<file path="config.mk">
export PLATFORM = ihp-sg13g2
export DESIGN_NAME = morse_keyer
export DESIGN_NICKNAME = d
export VERILOG_FILES = /design/src/rtl/morse_keyer.sv
export SDC_FILE = /design/constraint.sdc
export NUM_CORES = 1
export LEC_CHECK = 0
export BUFFER_PORTS_ARGS = -buffer_cell sg13g2_buf_2
export CAP_MARGIN = 25
export CORE_MARGIN = 20
export CORE_UTILIZATION = 50
export CTS_BUF_LIST = sg13g2_buf_4 sg13g2_buf_8
export DETAILED_ROUTE_END_ITERATION = 8
export PLACE_DENSITY = 0.79
export RECOVER_POWER = 25
export SLEW_MARGIN = 40
export SYNTH_ARGS = -nofsm -noshare
export SYNTH_HDL_FRONTEND = slang
export SYNTH_SLANG_ARGS = --single-unit
</file>
<file path="constraint.sdc">
create_clock -name CLK -period 1.5 [get_ports CLK]
set_input_delay 0.225 -clock CLK [delete_from_list [all_inputs] [get_ports CLK]]
set_output_delay 0.225 -clock CLK [all_outputs]
set_load 0.02 [all_outputs]
</file>
<file path="src/rtl/morse_keyer.sv">
// Morse output stage: accepts one character per GPIO request toggle and plays it
// on the key pin with standard unit timing; counts completed characters.
module morse_keyer #(
  parameter int unsigned UNIT_CYCLES = 120
) (
  input  logic        CLK,
  input  logic        Reset,
  input  logic [31:0] GPIO,
  output logic        key,
  output logic        busy,
  output logic        ack_tog,
  output logic [7:0]  char_cnt
);

  localparam int unsigned CW = (UNIT_CYCLES > 1) ? $clog2(UNIT_CYCLES) : 1;
  localparam logic [CW-1:0] CYC_LAST = CW'(UNIT_CYCLES - 1);

  typedef enum logic [2:0] {
    IDLE,
    MARK,
    ELEM_GAP,
    CHAR_GAP,
    WORD_GAP
  } state_t;

  state_t        state, state_next;
  logic [CW-1:0] cyc;
  logic [2:0]    units;
  logic [2:0]    idx;
  logic [2:0]    len;
  logic [4:0]    pat;
  logic [2:0]    cnt_dec;
  logic          pending;
  logic          unit_end;
  logic          phase_end;

  always_comb begin
    pending    = (GPIO[31] != ack_tog);
    cnt_dec    = (GPIO[7:5] > 3'd5) ? 3'd5 : GPIO[7:5];
    unit_end   = (cyc == CYC_LAST);

    // Phase length in units; a MARK's length comes from the element being sent.
    len = 3'd1;
    case (state)
      MARK:     len = pat[idx] ? 3'd3 : 3'd1;
      CHAR_GAP: len = 3'd3;
      WORD_GAP: len = 3'd7;
      default:  len = 3'd1;
    endcase
    phase_end = unit_end && (units == len - 3'd1);

    state_next = state;
    case (state)
      IDLE: begin
        if (pending) begin
          if (GPIO[8])
            state_next = WORD_GAP;
          else if (cnt_dec != 3'd0)
            state_next = MARK;
        end
      end
      MARK:     if (phase_end) state_next = (idx == 3'd0) ? CHAR_GAP : ELEM_GAP;
      ELEM_GAP: if (phase_end) state_next = MARK;
      CHAR_GAP: if (phase_end) state_next = IDLE;
      WORD_GAP: if (phase_end) state_next = IDLE;
      default:  state_next = IDLE;
    endcase
  end

  always_ff @(posedge CLK) begin
    if (Reset)
      state <= IDLE;
    else
      state <= state_next;
  end

  always_ff @(posedge CLK) begin
    if (Reset) begin
      cyc      <= '0;
      units    <= '0;
      idx      <= '0;
      pat      <= '0;
      ack_tog  <= 1'b0;
      char_cnt <= '0;
    end else if (state == IDLE) begin
      cyc   <= '0;
      units <= '0;
      if (pending) begin
        ack_tog <= GPIO[31];
        pat     <= GPIO[4:0];
        idx     <= cnt_dec - 3'd1;
      end
    end else if (phase_end) begin
      cyc   <= '0;
      units <= '0;
      if (state == ELEM_GAP)
        idx <= idx - 3'd1;
      if (state == CHAR_GAP)
        char_cnt <= char_cnt + 8'd1;
    end else if (unit_end) begin
      cyc   <= '0;
      units <= units + 3'd1;
    end else begin
      cyc <= cyc + 1'b1;
    end
  end

  assign key  = (state == MARK);
  assign busy = (state != IDLE);

endmodule

</file>
==> results of run 1 <==
-- worst max-delay path by stage --
stage / slack [ps] / to / startpoint
3_3_place_gp: 40 / idx[1] / cyc[4]
5_1_grt: -10 / char_cnt[5] / cyc[4]
2_1_floorplan: 80 / idx[1] / cyc[0]
3_5_place_dp: 30 / state[2] / cyc[4]
6_report: 60 / idx[0] / cyc[4]
4_1_cts: 10 / state[0] / cyc[4]
-- stage by stage --
stage               util, %  hold WS (ps)
floorplan                 -           277
global placement       61.2           289
detailed placement     61.2           293
CTS                    63.5           175
global route           63.6           173
finish                 63.6           187
-- layer usage --
layer	vias up	part of all wire (%)	wire length, um
Metal2	660	57	2970
Metal1	844	-	-
Metal4	0	1.6	84
Metal3	26	41	2120
Metal5	-	0	0
-- power groups by stage --
stage | registers [mW] | logic [mW] | clock network, mW
after global routing | 1.25 | 0.507 | 0.456
after global placement | 1.25 | 0.439 | 0
after floorplan | 1.24 | 0.347 | 0
final | 1.24 | 0.452 | 0.407
after detailed placement | 1.25 | 0.448 | 0
after CTS | 1.24 | 0.451 | 0.422
-- critical path, stage by stage (launching register included) --
cell and delay, ps:
dfrbpq_1 180, and4_2 190, nand4_1 160, or4_1 220, a221oi_1 120, buf_2 170
mux2_1 190, a21oi_1 70
-- sequential cells by signal, summed over array words and instances (netlist names) --
signal    count
char_cnt      8
units         3
pat           5
ack_tog       1
cyc           7
idx           3
state         3
-- logic make-up (layout without fill, tap and decap cells) --
logic type / after synthesis / count (layout) / synth area share (%)
compound gates: 35 / 35 / 10.8
flops: 30 / 30 / 46.1
other cells: 1 / 30 / 0.228
xor+xnor: 17 / 17 / 7.75
buf+inv: 13 / 59 / 3.47
simple gates: 104 / 104 / 28.8
mux: 5 / 5 / 2.85
-- cell usage in the layout, fill, tap and decap left out --
master,n
a21o_1,3
a21oi_1,19
a221oi_1,2
a22oi_1,3
and2_1,4
and4_1,2
and4_2,1
buf_1,27
buf_2,16
buf_4,9
dfrbpq_1,30
inv_1,7
mux2_1,5
nand2_1,24
nand2b_1,4
nand3_1,6
nand3b_1,5
nand4_1,4
nor2_1,29
nor2b_1,8
nor3_1,7
nor3_2,1
nor4_1,2
nor4_2,1
o21ai_1,8
or2_1,3
or3_1,2
or4_1,1
tiehi,30
xnor2_1,11
xor2_1,6
-- area by class of cell --
cell class / count / area (um2) / area share [%]
multi-input combinational: 161 / 1610 / 42.3
inverter: 5 / 27.2 / 0.715
sequential: 30 / 1470 / 38.6
clock buffer: 9 / 131 / 3.43
clock inverter: 2 / 10.9 / 0.286
tie: 30 / 218 / 5.72
timing repair buffer: 43 / 341 / 8.96
-- timing repair --
item                                    in CTS  in global routing
gates resized for setup                      0                  2
endpoints found under the hold margin        0                  0
pin swaps                                    1                  1
setup buffers                                0                  1
endpoints found under the setup margin       5                  7
cloned                                       0                  0
==> results summary, run 1 <==
The run finished with clean final reports. The core region area came out at 0.00599 mm2. The Metal4 track demand over resource in global routing came out at 0%.

The switching power came out at approximately 510 uW. TritonCTS built the clock tree. The worst min-delay path category is in -> reg. For the worst setup path, the data required time is 1580 ps. The register-to-register path setup slack came out at 60 ps.

The die width is 120 um. The standard cell area after detailed placement is 0.00366 mm2. The global routing usage on Metal2 is 14.5%.

The final layout contains 314 nets. The portion of total power attributed to the clock network is 19.4%. The worst clock skew is 5.15 ps.

The number of antenna violations at the first check in global routing came to 0. The critical path launch point type is a flip-flop. The total congestion overflow after global routing came out at 0.

The number of pins with negative max-slew slack in the final report came out at 0. After layout, the worst setup slack is 60.0 ps. The final design instance area without fill came out at 0.00381 mm2. The number of clock sinks came out at 30. The half-perimeter wire length after detailed placement is 3970 um.

The critical path is of the reg -> reg type. The most used flip-flop cell after synthesis is dfrbpq_1. The via count of the routed design is roughly 1500. The number of buffers added to fix hold violations after cts came out at 0. Compared with the post-synthesis result, the final layout area differs by 19.5%. Ranked by instance count, the synthesized netlist is headed by 30 x dfrbpq_1, 29 x nor2_1, 24 x nand2_1.

The worst hold path passes through 3 cells. The total routing resource utilization after global routing is between 5 and 6%. The synthesized area per cell came out at 15.5 um2.

The synthesized instance count is 205. Entering global routing, the biggest net connects 9 pins. The design received a total of 0 well taps at floorplan. At the placement stage, the worst setup path has a slack of 29.3 ps. The number of rows in the core area is 20. The final-layout fill cell count came out at about 320. The leakage power is 149 nW. The post-detailed-route wirelength per cell came out at 18.5 um. The fraction of power consumed by combinational cells is 21.6%.

In this run the vertical extent of the chip is 120 um. The number of placed instances, taps included, is 268. The congestion estimate from routability-driven global placement came to 0.485.

The count of nets left with antenna violations once routing finished came out at 0. Dividing total power by cell area gives a power density of 551 mW/mm2. The sequential-to-total area share from yosys stat is 46.1%.

The insertion delay of the later-clocked pin in the worst-skew pair came out at 210 ps. The number of port buffers came out at 22. The Yosys warning count came out at 1. The worst hold path begins at GPIO[0]. Summed over its instances, the top area cell type makes up 46.1% of the synthesized netlist area.

Cells with a size suffix above 1 make up 10.0% of the layout. The internal power came out at 1.59 mW. The number of antenna repair diodes came out at 0. The number of buffers between clock root and the deepest sink came out at 2. At the pin with the least slew margin, the transition time is roughly 260 ps. The routed wire length is 5170 um. VDD sags by at most ~6000 uV. The power after layout is 2.10 mW. The number of max-fanout violations in the final report came to 0. The most common cell in the synthesized netlist is dfrbpq_1.

The starting density of the core came out at between 50% and 60%. The busiest layer in global routing is Metal2. Global routing used 7.97% of the available Metal3 tracks. Of all nets on the critical path, the largest fanout is 6.

The number of global-route vias before repair was 1579. The per-cell via count in the routed design is 5.46. The worst-case reg-to-reg path depth is 7.

The arrival time reported for the critical path endpoint is 1520 ps. Setup violations remaining at the end of the flow were counted as 0. The hold-critical path endpoint is pat[0]. STA classifies the critical path endpoint as a flip-flop. The total number of H-tree levels came out at 3. Clock-pin slew was measured on the worst setup and hold paths at 40 ps. The number of design rule violations left after detail routing is 0. The flip-flop and latch count after synthesis came out at 30. The clock root buffer is buf_4. In this run, distinct cell masters in the synthesized netlist total 31. The critical register-to-register path endpoint is idx[0]. Static timing analysis puts the maximum clock frequency at between 600 and 700 MHz. The worst slew margin relative to its limit is between 80% and 90%.

The post-route minimum period came out at 1440 ps. The summed instance area of the synthesized netlist is roughly 0.0032 mm2. The max-cap check violation count is 0.

The startpoint identified for the worst register-to-register timing path is cyc[4]. dfrbpq_1 takes more of the synthesized area than any other cell. The I/O pin total came out at 45.

The final standard cell count with taps included and fillers excluded came out at 280. The share of the clock period used by the worst path after layout came out at a little over nine tenths. The switching part of the total power is 24.2%. Setup total negative slack on the finished layout was measured at 0 ps. The wire length of the first global-routing pass is between 8000 and 9000 um. Buffers inserted during clock tree synthesis total 9. The die area is 0.0144 mm2.

The number of iterations in the first detailed-routing pass is 4. After synthesis, the cell types taking the most area are dfrbpq_1 46%, nor2_1 6.6%, nand2_1 5.5%. The number of endpoints with negative hold slack in the final report was 0.

The sequential power share is approximately 59%. In this run, the number of DRC markers left after iteration 0 of detailed routing was 39.
(Power assumes the default switching activity.)
==> run 2: changes to the inputs <==
--- a/config.mk
+++ b/config.mk
@@ -5,13 +5,14 @@
 export SDC_FILE = /design/constraint.sdc
 export NUM_CORES = 1
 export LEC_CHECK = 0
+export ABC_AREA = 1
 export BUFFER_PORTS_ARGS = -buffer_cell sg13g2_buf_2
 export CAP_MARGIN = 25
 export CORE_MARGIN = 20
 export CORE_UTILIZATION = 50
 export CTS_BUF_LIST = sg13g2_buf_4 sg13g2_buf_8
 export DETAILED_ROUTE_END_ITERATION = 8
-export PLACE_DENSITY = 0.79
+export PLACE_DENSITY = 0.8
 export RECOVER_POWER = 25
 export SLEW_MARGIN = 40
 export SYNTH_ARGS = -nofsm -noshare
==> run 2 against run 1 <==
Against the previous run: routed wire length decreased by 15%; power increased by 14%; non-clock buffer count decreased by 15; sequential share of layout area increased by 3.1 points; sequential cell count unchanged; worst setup slack improved by 60 ps; area after synthesis decreased by 7.2%; first-iteration DRC count increased by 36%; worst hold slack got worse by 6.2 ps; maximum frequency increased by 4.4%; critical path type unchanged; largest power group unchanged.
==> results summary, run 2 <==
The flow ran to the end, and the final reports show no timing, DRC or antenna violations. In this run the cell area measured after placement is 0.00339 mm2. The number of distinct library cell variants in the gate-level netlist after synthesis is 25.

The insertion delay of the later-clocked pin in the worst-skew pair came out at 220 ps. The number of global-route vias before repair is 1312. The register with the most flip-flops in the layout has 8 of them. By count the netlist is led by 30 x dfrbpq_1, 29 x nor2_1, 26 x inv_1, 26 x nand2_1, 15 x nor3_1.

Of the cells placed in the final design, the portion with a size suffix greater than 1 is between 10 and 15%. After detailed routing, the average wire length per cell comes to between 15 and 20 um. By area the synthesized netlist is led by dfrbpq_1 50%, nor2_1 7.1%, nand2_1 6.4%.

The worst setup path is of the reg -> reg kind. The per-cell via count in the routed design is 4.97. The maximum clock frequency is 725 MHz.

Across every metal layer, demand over resource in global routing totals 4.86%. The register with the most flip-flops is char_cnt. The synthesized design spends more area on one cell type than any other, namely dfrbpq_1.

The worst clock skew is a little under 7 ps. The number of port buffers came out at 22. The number of clock sinks came out at 30. The library cells used most frequently in the layout, excluding fill and tap cells, are 30 x dfrbpq_1, 30 x tiehi, 29 x nor2_1.

The start point of the worst min-delay path is GPIO[31]. The largest delay contributor family on the critical path is simple AND/OR/NAND/NOR gates. The number of buffers between clock root and the deepest sink is 2.

For this run, the number of Yosys warnings is 1. The clock root buffer is buf_4. The peak fanout along the critical path came out at 6. The post-route minimum period is 1380 ps. The finished layout holds 268 standard cells, fillers aside. The number of endpoints with negative hold slack in the final report was 0. The growth of design area from synthesis to finish came out at 19.1%. STA classifies the critical path endpoint as a flip-flop. The worst slew margin relative to its limit is 92.2%. The critical register-to-register path endpoint is cyc[4]. The worst min-delay path category is in -> reg. The TritonCTS clock tree is built.

Final hold analysis gives a worst-case slack of 180 ps. The signal on the critical path passes through inv_1 -> nand3_1 -> a21oi_1 -> nand2_1 -> nand2_1 -> nand2_1 -> nand3_1 -> nand2_1 -> nor2_1 -> nand2_2 -> nor3_1. The required time of the worst setup path is 1580 ps.

For this run, the post-layout net count is approximately 300. The largest registers in the layout are char_cnt (8), cyc (7), pat (5). During I/O placement, the number of pins put on the boundary was 45. Measured on the finished design, the core utilization comes to 64.3%. dfrbpq_1 is the most common cell in the netlist. In this run, placement finished with an instance count of 257. The number of buffers added to fix hold violations after cts is 0. Setup repair after global routing left no endpoint under its margin. The die is 117 um tall. The number of buffers and inverters on the critical path is 1. Among all flip-flop cells after synthesis, the most frequent one is dfrbpq_1. The number of buffers added by the clock tree synthesis step came out at 9. The number of well-tap cells placed is 0. The number of max-fanout violations in the final report was 0. The synthesized instance count came out at 202. The congestion estimate from routability-driven global placement came to 0.460. For flop-to-flop paths, the worst setup slack is between 100 and 150 ps. The sequential-to-total area share from yosys stat is 49.7%. The die covers about 0.014 mm2. The first global-routing pass estimated 7300 um of wire. Timing analysis after detailed placement gives a worst setup slack of 67.9 ps. The slew at the pin closest to its max-slew limit came out at 196 ps.

The maximum number of pins on one net before global-route repair is 9. The analysis attributes to cell leakage a power of 134 nW. The biggest cell delay along the critical path came out at ~210 ps.

Setup violations remaining at the end of the flow were counted as 0. The starting density of the core is 54.0%. Of the available clock period, the critical path in the final layout requires 92.0%.

The core region area came out at 0.00548 mm2. The total congestion overflow after global routing came out at 0. The number of gates resized after CTS was 0.

The hold-critical path endpoint is ack_tog. The fraction of post-synthesis cell area in the top cell type by area is 49.7%. The via count of the routed design is 1333. The startpoint identified for the worst register-to-register timing path is state[2].

The number of antenna repair diodes came out at 0. The number of antenna violations at the first check in global routing came out at 0. The number of design rule violations left after detail routing is 0.

The minimum setup slack in the final design is 120 ps. The max-cap check violation count is 0. After clock tree synthesis, the clock-pin slew on the worst setup and hold paths is 40 ps. The post-CTS setup buffer count came out at 0.

The summed instance area of the synthesized netlist came out at 0.00296 mm2. The power after layout came out at 2.38 mW. Measured in cells, the most critical reg-to-reg path has a length of 11. The arrival time reported for the critical path endpoint is approximately 1500 ps. For this run, the detailed router's first-pass iteration total came to 4. The routed design has 4420 um of wire.

STA classifies the critical path startpoint as a flip-flop. The count of nets left with antenna violations after detail routing came out at 0. After synthesis, the mean cell area works out to around 15 um2.

For this design, the slowest cell found on the critical path is dfrbpq_1. The starting DRC count in detailed routing is 53. The die width is 117 um.

By instance count, the cell type seen most on the critical path is nand2_1. The number of rows in the core area is 19. The count of cells along the worst hold path came out at 3.

The post-route setup TNS came out at 0 ps. The total number of H-tree levels is 3. The half-perimeter wire length after detailed placement came out at 3510 um.

The flip-flop and latch count after synthesis is 30. The final design instance area without fill is around 0.0035 mm2. Dividing total power by cell area gives a power density of 676 mW/mm2. The peak supply drop came out at roughly 6000 uV. The number of pins with negative max-slew slack in the final report was 0.
## run 2: worst register-to-register path: stages, from the launching register on
cell      delay, ps
dfrbpq_1        210
inv_1            90
nand3_1         160
a21oi_1         100
nand2_1         100
nand2_1          50
nand2_1          60
nand3_1          60
nand2_1          80
nor2_1          120
nand2_2         120
nor3_1          100
## run 2: cell families (layout without fill, tap and decap cells)
family / after synthesis / count (layout) / synth area share [%]
AOI/OAI and AO/OA: 26 / 26 / 8.22
xor gates and xnor gates: 7 / 7 / 3.44
buffers and inverters: 29 / 66 / 5.77
DFF: 30 / 30 / 49.7
other: 1 / 30 / 0.245
and+or+nand+nor: 109 / 109 / 32.6
## run 2: power breakdown
part / internal [mW] / switching, mW / total [mW]
Combinational: 0.241 / 0.394 / 0.635
Clock: 0.223 / 0.183 / 0.406
Sequential: 1.28 / 0.0603 / 1.34
## run 2: area by class of cell
class                           count  area [um2]
Multi-Input combinational cell    142        1320
Tie cell                           30         218
Sequential cell                    30        1470
Fill cell                         299        1960
Timing Repair Buffer               28         229
Clock inverter                      2        10.9
Clock buffer                        9         131
Inverter                           27         149
## run 2: layer usage
layer | global-route usage (%) | vias to the layer above | wire length [um]
Metal3 | 6.78 | 10 | 1720
Metal5 | 0 | - | 0
Metal2 | 13.5 | 540 | 2660
Metal4 | 0 | 0 | 39
Metal1 | - | 783 | -
## run 2: how the worst max path moves through the flow
| stage | start | to | cells past startpoint |
|---|---|---|---|
| 2_1_floorplan | cyc[0] | char_cnt[4] | 9 |
| 3_3_place_gp | state[2] | char_cnt[4] | 9 |
| 3_5_place_dp | state[2] | char_cnt[4] | 9 |
| 4_1_cts | state[2] | char_cnt[4] | 9 |
| 5_1_grt | state[2] | cyc[4] | 11 |
| 6_report | state[2] | cyc[4] | 11 |
==> run 3: changes to the inputs <==
--- a/config.mk
+++ b/config.mk
@@ -5,15 +5,15 @@
 export SDC_FILE = /design/constraint.sdc
 export NUM_CORES = 1
 export LEC_CHECK = 0
-export ABC_AREA = 1
 export BUFFER_PORTS_ARGS = -buffer_cell sg13g2_buf_2
-export CAP_MARGIN = 25
+export CAP_MARGIN = 20
 export CORE_MARGIN = 20
 export CORE_UTILIZATION = 50
 export CTS_BUF_LIST = sg13g2_buf_4 sg13g2_buf_8
 export DETAILED_ROUTE_END_ITERATION = 8
-export PLACE_DENSITY = 0.8
+export PLACE_DENSITY = 0.79
 export RECOVER_POWER = 25
+export SETUP_SLACK_MARGIN = 0.02
 export SLEW_MARGIN = 40
 export SYNTH_ARGS = -nofsm -noshare
 export SYNTH_HDL_FRONTEND = slang
==> run 3 against run 2 <==
Against the previous run: worst setup slack lost 60 ps; clock skew fell by 1.7 ps; die area is 5.0% higher; cell count up 4.5%; non-clock buffer count rose by 15; worst hold slack improved by 6.2 ps; clock power hardly changed; register-to-register slack got worse by 60 ps; critical path type unchanged.
==> results summary, run 3 (synthesized netlist as in run 1, its figures left out) <==
The total number of H-tree levels came out at 3. The peak supply drop is between 5000 and 6000 uV. Entering global routing, the biggest net connects 9 pins. The startpoint identified for the worst register-to-register timing path is cyc[4]. Once placement finished, the instance area stood at 0.00366 mm2.

The number of pins with negative max-slew slack in the final report is 0. Summed over all nets, wire length on Metal4 after detailed routing comes to about 84 um. The layout has 320 filler cells.

The number of max-fanout violations in the final report is 0. The final design instance area without fill came out at ~0.0038 mm2. The number of rows in the core area is 20. The total routing resource utilization after global routing came out at under 10%. The worst hold margin came out at 187 ps. The starting DRC count in detailed routing came out at 43.

The worst slew margin relative to its limit is 89.6%. The floorplan step set the die width to 120 um. The number of global-route vias before repair is 1579. STA puts the critical path data arrival time at about 1500 ps.

The register with the most flip-flops in the final layout is char_cnt. The die area came out at around 0.014 mm2. The routed wire length came out at slightly above 5000 um. The share of final-layout standard cells stronger than drive strength 1 came out at around 10%. The count of nets left with antenna violations after detail routing is 0. The share of the clock period used by the worst path after layout came out at 96.0%. In the layout the commonest cells are 30 x dfrbpq_1, 30 x tiehi, 29 x nor2_1. The number of endpoints with negative hold slack in the final report came out at 0. The maximum clock frequency is 694 MHz.

The per-cell via count in the routed design came out at 5.46. The register with the most flip-flops in the layout has 8 of them. The post-detailed-route wirelength per cell is approximately 18 um.

The launch point of the worst path is cyc[4]. CTS placed an instance of buf_4 at the clock tree root. The number of buffers added by the clock tree synthesis step is 9. The net count of the finished layout is 314.

The setup slack after placement came out at roughly 29 ps. The peak fanout along the critical path came out at 6. The post-route minimum period came out at 1440 ps. The minimum setup slack in the final design is 60.0 ps. Traced cell by cell, the critical path runs through and4_2 -> nand4_1 -> or4_1 -> a221oi_1 -> buf_2 -> mux2_1 -> a21oi_1.

The leakage power came out at between 100 and 150 nW. The growth of design area from synthesis to finish came out at 19.5%. The number of clock sinks came out at 30.

The setup path with the least slack is of type reg -> reg. The worst register-to-register path ends at idx[0]. The worst clock skew is 5.15 ps. The largest registers in the layout are char_cnt (8), cyc (7), pat (5). The critical path ends at idx[0]. Input and output buffers added on the ports amount to 22. Clock-pin slew was measured on the worst setup and hold paths at 40 ps.

The routed layout has 1530 vias. The max-cap check violation count is 0. The routed design uses approximately 2100 um of Metal3 wire. In this run the worst hold path is classified as in -> reg. The I/O pin total is 45. The worst setup path is launched from a flip-flop. The total congestion overflow after global routing is 0. The TritonCTS clock tree is built. The count of final setup violators is 0. The run finished with clean final reports. The number of buffers and inverters on the critical path is 1. The core region area is between 0.005 and 0.006 mm2. The final weighted congestion of routability-driven global placement came out at 0.485. Measured in cells, the most critical reg-to-reg path has a length of 7. The first detailed-routing pass ran for 4 iterations. The slew at the pin closest to its max-slew limit came out at 261 ps.

The later pin in the worst-skew pair is clocked with a latency of 210 ps. The number of cells on the critical path came out at 7. The required time of the worst setup path came out at between 1500 and 2000 ps. The number of antenna violations at the first check in global routing is 0. Setup total negative slack on the finished layout was measured at 0 ps. The starting density of the core came out at between 50% and 60%.

The final core area utilization came out at 63.6%. Tap insertion was completed with 0 tapcells. The power density over cell area came out at approximately 550 mW/mm2.

On the critical path, the stage with the largest delay is an instance of or4_1. The largest single stage delay on the critical path is between 200 and 250 ps. The worst setup path is captured at a flip-flop. The die height came out at roughly 120 um. The wire length of the first global-routing pass is 8730 um. Setup repair after global routing could not meet its margin everywhere. The number of antenna repair diodes is 0. The register-to-register path setup slack is around 60 ps. The clock passes through at most 2 buffers. The half-perimeter wire length after detailed placement came out at 3970 um. On the critical path the largest part of the delay comes from simple AND/OR/NAND/NOR gates. The number of design rule violations left after detail routing came out at 0. The detailed router put a total of 2970 um of wire on Metal2.
[run 3: cell count changes in the layout (fill, tap and decap cells not counted), sizes merged, moves of 4 or more]
| cell | delta |
|---|---|
| inv | -22 |
| buf | +15 |
| nor3 | -12 |
| nand3 | -7 |
| xnor2 | +7 |
| nand2 | -6 |
| mux2 | +5 |
| a21oi | +4 |
| nand2b | +4 |
| nand4 | +4 |
[run 3: metrics by stage]
stage / std cells / power (mW)
2_1_floorplan: 234 / 1.59
3_3_place_gp: 268 / 1.69
3_5_place_dp: 268 / 1.70
4_1_cts: 279 / 2.11
5_1_grt: 280 / 2.21
6_report: 280 / 2.10
[run 3: repair_timing]
action / in CTS / in global routing
hold buffers: 0 / 0
pin swaps: 2 / 0
setup buffers: 0 / 1
setup endpoints to repair: 5 / 7
gates resized for setup: 0 / 3
endpoints found under the hold margin: 0 / 0
[run 3: area by class of cell]
type / instances / area [um2] / share of cell area (%)
timing repair buffer: 43 / 341 / 8.96
clock inverter: 2 / 10.9 / 0.286
inverter: 5 / 29.0 / 0.762
multi-input combinational: 161 / 1610 / 42.3
sequential: 30 / 1470 / 38.6
clock buffer: 9 / 131 / 3.43
tie: 30 / 218 / 5.72
[run 3: worst register-to-register path: stages (launching register included)]
cell	delay, ps
dfrbpq_1	180
and4_2	190
nand4_1	160
or4_1	220
a221oi_1	120
buf_2	170
mux2_1	190
a21oi_1	70
[run 3: worst min path at each step]
| stage | from | cells after the start | to | slack [ps] |
|---|---|---|---|---|
| final | GPIO[0] | 3 | pat[0] | 190 |
| after global routing | GPIO[2] | 3 | pat[2] | 170 |
| after CTS | GPIO[0] | 3 | pat[0] | 180 |
| after detailed placement | pat[3] | 2 | pat[3] | 290 |
| after global placement | pat[4] | 2 | pat[4] | 290 |
| after floorplan | pat[4] | 2 | pat[4] | 280 |
[run 3: report_power, final]
part / total, mW / internal, mW / switching (mW)
Combinational: 0.454 / 0.178 / 0.276
Clock: 0.407 / 0.223 / 0.184
Sequential: 1.24 / 1.19 / 0.0483
Total: 2.10 / 1.59 / 0.508
[run 3: routing by layer]
metal | global-route usage [%] | up-vias | share of wire (%)
Metal5 | 0 | - | 0
Metal4 | 0 | 0 | 1.6
Metal3 | 7.97 | 26 | 41
Metal2 | 14.5 | 660 | 57
Metal1 | - | 844 | -
